**src/rtl/intr_ctrl.sv**
```systemverilog
// intr_ctrl: edge-latched, masked, fixed-priority interrupt controller with in-service hold until EOI
module intr_ctrl #(
    parameter int NSRC = 8
) (
    input  logic            Clock,
    input  logic            Resetn,
    input  logic [NSRC-1:0] irq,
    output logic            intr,
    input  logic            inta,
    input  logic            io_sel,
    input  logic [3:0]      io_addr,
    input  logic            io_we,
    input  logic [31:0]     io_wdata,
    output logic [31:0]     io_rdata
);
    typedef enum logic [1:0] {IDLE, REQ, SERVICE} state_t;
    state_t          state, state_next;
    logic [NSRC-1:0] pend, mask, irq_q, req, rise, w1c, ack_clr;
    logic [2:0]      id, act_id;
    logic [31:0]     cause;
    logic            wr, wr_pend, wr_mask, wr_eoi, ack;
    logic            unused;
    assign unused  = ^{io_addr[1:0], io_wdata[31:NSRC]};
    assign wr      = io_sel & io_we;
    assign wr_pend = wr && io_addr[3:2] == 2'd0;
    assign wr_mask = wr && io_addr[3:2] == 2'd1;
    assign wr_eoi  = wr && io_addr[3:2] == 2'd3;
    assign req     = pend & mask;
    assign rise    = irq & ~irq_q;
    assign w1c     = wr_pend ? io_wdata[NSRC-1:0] : '0;
    assign ack     = state == REQ && inta;
    assign ack_clr = ack ? NSRC'(1) << id : '0;
    always_comb begin
        id = '0;
        for (int i = NSRC - 1; i >= 0; i--)
            if (req[i]) id = 3'(i);
    end
    always_comb begin
        state_next = state;
        state_next = state == IDLE ? (|req ? REQ : IDLE)
                   : state == REQ  ? (inta ? SERVICE : (|req ? REQ : IDLE))
                   : (wr_eoi ? IDLE : SERVICE);
    end
    always_ff @(posedge Clock) begin
        if (!Resetn) begin
            state  <= IDLE;
            pend   <= '0;
            mask   <= '0;
            act_id <= '0;
            irq_q  <= irq;
            intr   <= 1'b0;
        end else begin
            state  <= state_next;
            pend   <= (pend & ~w1c & ~ack_clr) | rise;
            mask   <= wr_mask ? io_wdata[NSRC-1:0] : mask;
            act_id <= ack ? id : act_id;
            irq_q  <= irq;
            intr   <= state_next == REQ;
        end
    end
    always_comb begin
        cause    = state == REQ     ? {1'b1, 28'b0, id}
                 : state == SERVICE ? {1'b1, 28'b0, act_id} : '0;
        io_rdata = !io_sel                 ? '0
                 : io_addr[3:2] == 2'd0    ? 32'(pend)
                 : io_addr[3:2] == 2'd1    ? 32'(mask)
                 : io_addr[3:2] == 2'd2    ? cause : '0;
    end
endmodule

```
**config.mk**
```make
export PLATFORM = asap7
export DESIGN_NAME = intr_ctrl
export DESIGN_NICKNAME = d
export VERILOG_FILES = /design/src/rtl/intr_ctrl.sv
export SDC_FILE = /design/constraint.sdc
export NUM_CORES = 1
export LEC_CHECK = 0
export BUFFER_PORTS_ARGS = -buffer_cell BUFx2_ASAP7_75t_R
export CORE_ASPECT_RATIO = 1.2
export CORE_MARGIN = 1
export CORE_UTILIZATION = 49
export CORNER = BC
export DETAILED_ROUTE_END_ITERATION = 8
export PLACE_DENSITY = 0.92
export SETUP_SLACK_MARGIN = 10.0
export SLEW_MARGIN = 15
export SYNTH_ARGS = -nofsm -noshare
export SYNTH_HDL_FRONTEND = slang
export SYNTH_SLANG_ARGS = --single-unit
```
**constraint.sdc**
```tcl
# times in ps, capacitances in fF
create_clock -name Clock -period 220 [get_ports Clock]
set_input_delay 44 -clock Clock [delete_from_list [all_inputs] [get_ports Clock]]
set_output_delay 44 -clock Clock [all_outputs]
set_load 2 [all_outputs]
```
==> results of run 1 <==
-- power by group --
group          switching [W]  internal (W)
clock network      0.0000662     0.0000472
logic              0.0000409     0.0000379
registers          0.0000115      0.000208
total               0.000118      0.000293
-- metal layers --
layer | vias to the layer above | share of wire (%) | GRT usage (%)
M1 | 724 | - | -
M5 | 0 | 6.0 | 4.08
M7 | - | 0 | 0
M3 | 169 | 49 | 16.1
M6 | 0 | 0 | 0
M2 | 980 | 31 | 13.7
M4 | 37 | 13 | 3.59
-- stage by stage --
step | util (%) | hold slack, ps | area [um2] | instances
after floorplan | - | 34.8 | 24.6 | 207
after global placement | 58.5 | 37.4 | 26.7 | 269
after detailed placement | 58.5 | 38.6 | 26.7 | 269
after CTS | 62.4 | 5.28 | 28.5 | 288
after global routing | 63.0 | 3.74 | 28.8 | 291
final | 63.0 | 5.90 | 28.8 | 291
-- area by class of cell --
cell class	instances	area [um2]	share of cell area, %
multi-input cells	106	12.0	41.6
inverters	18	0.787	2.74
tie cells	23	1.01	3.50
clock buffers	7	0.554	1.93
well taps	54	1.57	5.48
repair buffers	54	4.36	15.2
flip-flops and latches	29	8.51	29.6
-- path summary, 6_finish.rpt --
| check | from | to | slack, ps | cells past startpoint |
|---|---|---|---|---|
| setup / recovery | mask[0] | io_rdata[0] | -30 | 6 |
| hold / removal | irq[3] | irq_q[3] | 6 | 1 |
| setup reg to reg | pend[0] | pend[6] | 44 | 6 |
| hold reg to reg | irq_q[7] | pend[7] | 37 | 1 |
-- flip-flops by register name (all words and copies together), names as in the netlist --
| register | cells |
|---|---|
| act_id | 3 |
| irq_q | 8 |
| pend | 8 |
| mask | 8 |
| state | 2 |
-- placed cells by master (no fill, tap or decap), drive strengths merged --
cell | netlist | final
AND3 | 5 | 5
OA33 | 1 | 1
BUF | 31 | 61
NOR3 | 1 | 1
DFFHQN | 29 | 29
AOI21 | 3 | 3
OR2 | 1 | 1
OAI22 | 2 | 2
NOR2 | 3 | 3
TIELO | 1 | 23
AO221 | 2 | 2
AND2 | 7 | 7
AOI221 | 1 | 1
OR4 | 4 | 4
OA211 | 19 | 19
OAI21 | 2 | 2
AO21 | 1 | 1
OA222 | 1 | 1
OA21 | 6 | 6
AND4 | 1 | 1
OA22 | 5 | 5
AOI211 | 7 | 7
OR3 | 1 | 1
AO32 | 8 | 8
AO33 | 1 | 1
INV | 18 | 18
NAND2 | 24 | 24
-- repair_timing --
item	4_1_cts	5_1_grt
endpoints found under the hold margin	0	0
resized for setup	8	0
pin swaps	6	2
hold buffers	0	0
setup buffers	12	3
setup endpoints to repair	3	3
-- kinds of logic after synthesis --
group           synth area share, %
compound gates                 32.3
buf+inv                        13.5
simple gates                   18.2
flops                          35.8
other cells                   0.185
==> results.yml, run 1 <==
timing:
  slew_headroom_pct: 70.3
  skew_ps: 2.83
  fmaxAchievable_mhz: 4000
  setup_viol: 3
  layout_setup_ws_ps: -30.0
  fin_crit_ps: 250
  rsz0062_at_grt: "true"
  max_slew.worst_pin.slew_ps: 95.1
  hold_viol_final: 0
  fin_tns_setup_ps: -68.7
  finalCritPeriodShare_pct: 114
  slew_violations: 0
setup_path:
  cp_cell_sequence: "BUFx3, NAND2x1, OA211x2, AO221x1, OA211x2, BUFx3"
  worstSetupStartpointType: "flop"
  critPathRequiredTime_ps: 176
  critPathSlowestCell: "DFFHQNx2"
  worst_ep_arrival_time_ps: 206
  cpPeakStageDelay_ps: 57
  critical_path_class: "flop to primary output"
  cp_num_buf_inv: 2
  setup.worst_path.end_class: "primary output"
  path_max_fanout: 7
  path_delay_family: "compound AO/OA/AOI/OAI gates"
drt:
  wl_m4_um: 65
  drt_first_pass_iters: 4
  wire_per_inst_um: 1.72
  initialDrtViolationCount: 38
  route.detailed.drc: 0
  drtAntennaViolNets: 0
  wl_m2_um: 157
  wl_um: 500
  num_vias: 1910
  wl_m3_um: 246
  drt-vias-per-instance: 6.56
pwr:
  ir_drop_v: 0.00305
  power.leakage_nw: 17.4
  total_power_w: 0.000412
  power_density_nw_per_um2: 14300
synthesis:
  synthFlopType: "DFFHQNx1"
  ys_seq_area_share_pct: 35.8
  synth_area_leaders: "DFFHQNx1 36%, OA211x2 9.4%, BUFx2 8.9%"
  ys_top_cells_by_count: "29 x BUFx2, 29 x DFFHQNx1, 24 x NAND2x1, 19 x OA211x2, 18 x INVx1"
  synth_area_um2: 23.6
  syn_inst: 185
  syn_area_per_cell_um2: 0.128
  netlist.area_leader.share_pct: 35.8
  synth-seq-cells: 29
  post-synth-top-area-cell: "DFFHQNx1"
  ys.warnings.count: 1
  synth_cell_type_count: 29
  synthArstFlopShare_pct: 0
global_route:
  track_usage_pct: 7.67
  grt_pass1_vias: 1858
  grt_pass1_wl_um: 760
  grt_start_max_net_pins: 21
  grt-ovfl-total: 0
die:
  ios: 82
  core_area_um2: 45.7
  start_util_pct: 51.8
  die_y_um: 9.61
  die_w_um: 8.34
  die_area_um2: 80.1
  std_cell_rows: 27
clock_network:
  cts_max_level: 2
  clk_latency_ps: 36
  cts_buffers: 5
  clockRootBuffer: "BUFx2"
  path_clk_slew_ps: 20
  clock_sink_count: 29
  cts_tree: "built"
  clock_path_buffers: 2
layout:
  area_growth_pct: 21.6
  n_antenna_cell: 0
  nets: 286
  drive_above_1_share_pct: 45.1
  fillers: 236
placed_design:
  dp_slack_ps: 1.68
  gp_congestion: 0.486
  port-buffer-count: 32
  dp_hpwl_um: 380
job:
  maxCapViolCount: 0
run_status:
  violations: "setup timing"
  run_status: "complete, but fails checks"
hold_path:
  hp-class: "input pin to flop"
Note: power is estimated with default switching activity, not from simulation.
==> run 2, diff against run 1 <==
ABC_AREA = 1   (was default)
CORE_UTILIZATION = 50   (was 49)
==> run 2 against run 1 <==
Compared with the run above: flip-flop and latch count stayed put; highest routed layer unchanged; synthesized cell count increased by 20%; worst setup slack better by 9.3 ps; register-to-register slack worse by 5 ps; the run still ends with setup timing unresolved; critical endpoint is now io_rdata[1]; largest cell class unchanged; critical path type unchanged; non-clock buffer count is 9 lower; sequential share of layout area fell by 2.2 points; first-iteration DRC count down 32%.
==> results.yml, run 2 <==
layout:
  top_regs: "irq_q: 8 flops, mask: 8 flops, pend: 8 flops"
  drive_above_1_share_pct: 37.0
  register_area_um2: 8.46
  area_growth_pct: 19.6
  n_antenna_cell: 0
  nets: 319
  final_cell_mix: "36 x INVx1, 35 x BUFx2, 29 x DFFHQNx1"
  multi_input_area_um2: 13.7
  final_common_cell: "INVx1"
  fillers: 280
pwr:
  power_density_nw_per_um2: 13100
  power.leakage_nw: 19.5
  ir_drop_v: 0.00289
  total_power_w: 0.000403
global_route:
  grt_pass1_wl_um: 753
  grt_start_max_net_pins: 17
  grt-ovfl-total: 0
  track_usage_pct: 7.05
  grt_pass1_vias: 1834
synthesis:
  netlist.area_leader.share_pct: 32.8
  yosysMostFrequentCell: "INVx1"
  post-synth-top-area-cell: "DFFHQNx1"
  synth_area_um2: 25.8
  syn_area_per_cell_um2: 0.116
  ys.warnings.count: 1
  synthArstFlopShare_pct: 0
  synthFlopType: "DFFHQNx1"
  ys_seq_area_share_pct: 32.8
  synth_area_leaders: "DFFHQNx1 33%, NAND2x1 8.1%, OAI21x1 7.2%"
  syn_inst: 222
  ys_top_cells_by_count: "38 x INVx1, 29 x DFFHQNx1, 25 x BUFx2, 24 x NAND2x1, 16 x OAI21x1"
  synth-seq-cells: 29
  synth_cell_type_count: 24
run_status:
  run_status: "complete, but fails checks"
  violations: "setup timing"
clock_network:
  clock_sink_count: 29
  hold_buffers: 0
  clock_path_buffers: 2
  path_clk_slew_ps: 20
  clk_latency_ps: 36
  cts_max_level: 2
  cts_tree: "built"
  clockRootBuffer: "BUFx2"
  cts_buffers: 5
setup_path:
  startpoint: "pend[5]"
  path_max_fanout: 3
  worstSetupStartpointType: "flop"
  setup.worst_path.end_class: "primary output"
  critical_path_class: "flop to primary output"
  rrSetupSlack_ps: 38
  timing.rr.end: "pend[1]"
  worst_ep_arrival_time_ps: 197
  cp-endpoint: "io_rdata[1]"
  critPathRequiredTime_ps: 176
  timing.rr.start: "mask[5]"
  reg2regPathDepth: 10
drt:
  drtAntennaViolNets: 0
  wl_um: 463
  route.detailed.drc: 0
  initialDrtViolationCount: 26
  wl_m3_um: 227
  wl_m2_um: 166
  wl_m4_um: 48
  num_vias: 1855
  drt_first_pass_iters: 3
  wire_per_inst_um: 1.42
  highest_layer: "M5"
  drt-vias-per-instance: 5.69
hold_path:
  min_from: "irq[2]"
  hp-class: "input pin to flop"
die:
  die_area_um2: 84.4
  die_w_um: 8.55
  start_util_pct: 52.6
  std_cell_rows: 28
  core_area_um2: 49.0
  ios: 82
  die_y_um: 9.87
timing:
  rsz0062_at_grt: "true"
  slew_headroom_pct: 73.5
  setup_viol: 3
  max_slew.worst_pin.slew_ps: 84.8
  fin_tns_setup_ps: -48.1
  fin_crit_ps: 241
  skew_ps: 2.82
  slew_violations: 0
  layout_setup_ws_ps: -20.6
  hold_viol_final: 0
  finalCritPeriodShare_pct: 109
  fmaxAchievable_mhz: 4160
job:
  maxCapViolCount: 0
placed_design:
  dp_hpwl_um: 359
  port-buffer-count: 32
  gp_congestion: 0.514
[run 2: worst max-delay path, stage by stage (launching register included)]
cell and delay [ps]:
DFFHQNx1 46, NOR2x2 16, NOR2x2 10, BUFx3 14
OAI21x1 6, AOI21x1 9, AO21x1 17, AO21x1 15
AND2x2 14, BUFx3 13
[run 2: final cells by class]
class | count | area share (%)
Clock buffer | 7 | 1.80
Multi-Input combinational cell | 125 | 44.4
Tap cell | 56 | 5.30
Inverter | 41 | 6.20
Tie cell | 23 | 3.26
Sequential cell | 29 | 27.4
Timing Repair Buffer | 45 | 11.6
[run 2: metal layers]
metal  up-vias  global-route usage [%]
M1         760                       -
M2         952                    13.9
M3         114                    14.5
M4          29                    3.36
M5           0                    2.57
M6           0                       0
M7           -                       0
[run 2: cells by family after synthesis]
group | synth area share [%]
buffers and inverters | 14.8
AO/OA/AOI/OAI | 29.0
AND/OR/NAND/NOR | 23.2
flip-flops | 32.8
other | 0.170
[run 2: how the worst min path moves through the flow]
stage,to,depth (start not counted),slack (ps)
floorplan,irq_q[0],0,35
global route,irq_q[2],1,4
finish,irq_q[2],1,6
CTS,irq_q[2],1,6
detailed placement,pend[6],2,38
global placement,pend[3],2,38
[run 2: through the flow]
| stage | area (um2) | hold slack [ps] | worst slack, ps | instances | util [%] |
|---|---|---|---|---|---|
| 2_1_floorplan | 26.7 | 34.8 | 25.9 | 244 | - |
| 3_3_place_gp | 28.9 | 37.6 | 7.50 | 308 | 59.1 |
| 3_5_place_dp | 28.9 | 37.9 | 6.11 | 308 | 59.1 |
| 4_1_cts | 30.6 | 6.15 | -20.7 | 324 | 62.5 |
| 5_1_grt | 30.8 | 4.13 | -29.8 | 326 | 62.9 |
| 6_report | 30.8 | 6.32 | -20.6 | 326 | 62.9 |
[run 2: power breakdown]
group | switching (W) | total, W | internal, W
combinational | 0.0000450 | 0.0000766 | 0.0000316
sequential | 0.00000737 | 0.000214 | 0.000207
clock | 0.0000656 | 0.000113 | 0.0000472
total | 0.000118 | 0.000403 | 0.000285
[run 2: what timing repair did]
item / 4_1_cts / 5_1_grt
hold endpoints to repair: 0 / 0
gates resized for setup: 10 / 1
pin swaps: 10 / 4
setup endpoints to repair: 3 / 4
setup buffers: 9 / 2
==> run 3, diff against run 2 <==
CAP_MARGIN = 20   (was default)
CORE_UTILIZATION = 30   (was 50)
PLACE_DENSITY = 0.65   (was 0.92)
RECOVER_POWER = 100   (was default)
==> run 3 against run 2 <==
Compared with the run above: the run still ends with setup timing unresolved; count of clock-buffer cells in the layout grew 1; global-route usage shrank 1.9 points; clock skew increased by 0.052 ps; cell area is 1.9% higher; register-to-register slack improved by 9 ps; total power rose by 11%; critical path type unchanged.
==> results.yml, run 3 (synthesis results as in run 2) <==
run_status:
  run_status: "complete, but fails checks"
  violations: "setup timing"
timing:
  slew_violations: 0
  finalCritPeriodShare_pct: 109
  skew_ps: 2.87
  setup_viol: 3
  fin_crit_ps: 239
  layout_setup_ws_ps: -19.5
  max_slew.worst_pin.slew_ps: 85.4
  rsz0062_at_grt: "true"
  slew_headroom_pct: 73.3
  fmaxAchievable_mhz: 4180
  fin_tns_setup_ps: -51.1
  hold_viol_final: 0
clock_network:
  cts_buffers: 5
  clockRootBuffer: "BUFx2"
  clk_latency_ps: 37
  cts_tree: "built"
  path_clk_slew_ps: 22
  cts_max_level: 2
  clock_sink_count: 29
  clock_path_buffers: 2
pwr:
  swShare_pct: 28.3
  ir_drop_v: 0.00292
  power_density_nw_per_um2: 14200
  pwr-share-comb_pct: 17.1
  total_power_w: 0.000447
  switchingPower_w: 0.000126
  p_int_w: 0.000320
  clkPwrFrac_pct: 35.1
  power.leakage_nw: 19.4
  seqPwrFrac_pct: 47.8
global_route:
  grtUsagem2_pct: 10.4
  top_usage_layer: "M2"
  m4_usage_pct: 2.50
  grt_pass1_vias: 1897
  grt_pass1_wl_um: 829
  grt-ovfl-total: 0
  grt_start_max_net_pins: 17
  track_usage_pct: 5.11
  grtUsagem3_pct: 10.0
drt:
  wire_per_inst_um: 1.50
  drt_first_pass_iters: 4
  route.detailed.drc: 0
  num_vias: 1827
  drt-vias-per-instance: 5.33
  initialDrtViolationCount: 20
  drtAntennaViolNets: 0
  wl_um: 514
layout:
  final_common_cell: "INVx1"
  fillers: 437
  multi_input_area_um2: 13.6
  area_growth_pct: 21.8
  final_cell_mix: "38 x INVx1, 35 x BUFx2, 29 x DFFHQNx1"
  nets: 317
  top_regs: "irq_q: 8 flops, mask: 8 flops, pend: 8 flops"
  drive_above_1_share_pct: 36.1
  register_area_um2: 8.46
  n_antenna_cell: 0
placed_design:
  dp_hpwl_um: 401
  port-buffer-count: 32
  gp_congestion: 0.511
setup_path:
  cp_num_buf_inv: 1
  critPathSlowestCell: "DFFHQNx1"
  worst_ep_arrival_time_ps: 195
  worstSetupStartpointType: "flop"
  crit_cells: 8
  cp_cell_sequence: "NOR2x2, NOR2x2, AND2x4, NOR2x2, AO21x1, AO21x1, AND2x4, BUFx6f"
  critical_path_class: "flop to primary output"
  path_delay_family: "simple AND/OR/NAND/NOR gates"
  cpPeakStageDelay_ps: 47
  setup.worst_path.end_class: "primary output"
  reg2regPathDepth: 9
  critPathRequiredTime_ps: 176
  critPathMostFrequentCell: "NOR2x2"
  path_max_fanout: 3
die:
  die_area_um2: 127
  ios: 82
  die_w_um: 10.5
  std_cell_rows: 37
  die_y_um: 12.2
  core_area_um2: 84.2
  start_util_pct: 30.6
hold_path:
  hp-class: "input pin to flop"
  whs_path_depth: 1
job:
  maxCapViolCount: 0
==> run 3: layout make-up <==
| cell class | instances | share of cell area, % |
|---|---|---|
| clock buffer | 8 | 2.65 |
| inverter | 41 | 5.99 |
| multi-input combinational | 125 | 43.4 |
| sequential | 29 | 26.9 |
| tap | 74 | 6.87 |
| tie | 23 | 3.20 |
| timing repair buffer | 43 | 11.0 |
==> run 3: path summary, 6_finish.rpt <==
path,from,end,slack (ps)
hold reg to reg,irq_q[5],pend[5],38
setup / recovery,mask[5],io_rdata[2],-19
setup reg to reg,mask[5],pend[1],47
hold / removal,irq[0],irq_q[0],5
==> run 3: worst reg2reg max path: stages, from the launching register on <==
cell,delay [ps]
DFFHQNx1,47
NOR2x2,17
NOR2x2,12
OAI21x1,10
AOI21x1,12
BUFx3,19
INVx3,9
NAND3x2,15
OAI21x1,10
AOI21x1,9
==> run 3: per-layer routing <==
metal	part of all wire (%)	wire, um	up-vias
M6	0	0	0
M7	0	0	-
M2	39	200	950
M5	4.9	25	0
M3	46	238	88
M4	9.5	49	32
M1	-	-	757
==> run 3: power by group through the flow <==
stage	sequential [W]	clock, W	combinational (W)
final	0.000214	0.000157	0.0000764
after global placement	0.000221	0	0.0000730
after detailed placement	0.000221	0	0.0000736
after floorplan	0.000221	0	0.0000642
after CTS	0.000214	0.000158	0.0000764
after global routing	0.000214	0.000164	0.0000807
==> run 3: repair_timing <==
| item | 4_1_cts | 5_1_grt |
|---|---|---|
| hold buffers | 0 | 0 |
| pin swaps | 6 | 4 |
| gates resized for setup | 8 | 1 |
| setup endpoints to repair | 3 | 4 |
| cloned | 0 | 0 |
| setup buffers | 7 | 1 |
| hold endpoints to repair | 0 | 0 |
==> run 3: metrics by stage <==
stage / worst slack [ps] / instance area [um2] / std cells / util, % / hold slack [ps]
global route: -27.3 / 31.4 / 343 / 37.3 / 2.58
detailed placement: 8.30 / 29.6 / 327 / 35.1 / 38.2
global placement: 8.78 / 29.6 / 327 / 35.1 / 37.6
floorplan: 25.9 / 26.7 / 244 / - / 34.8
finish: -19.5 / 31.4 / 343 / 37.3 / 4.65
CTS: -20.2 / 31.4 / 342 / 37.3 / 4.12
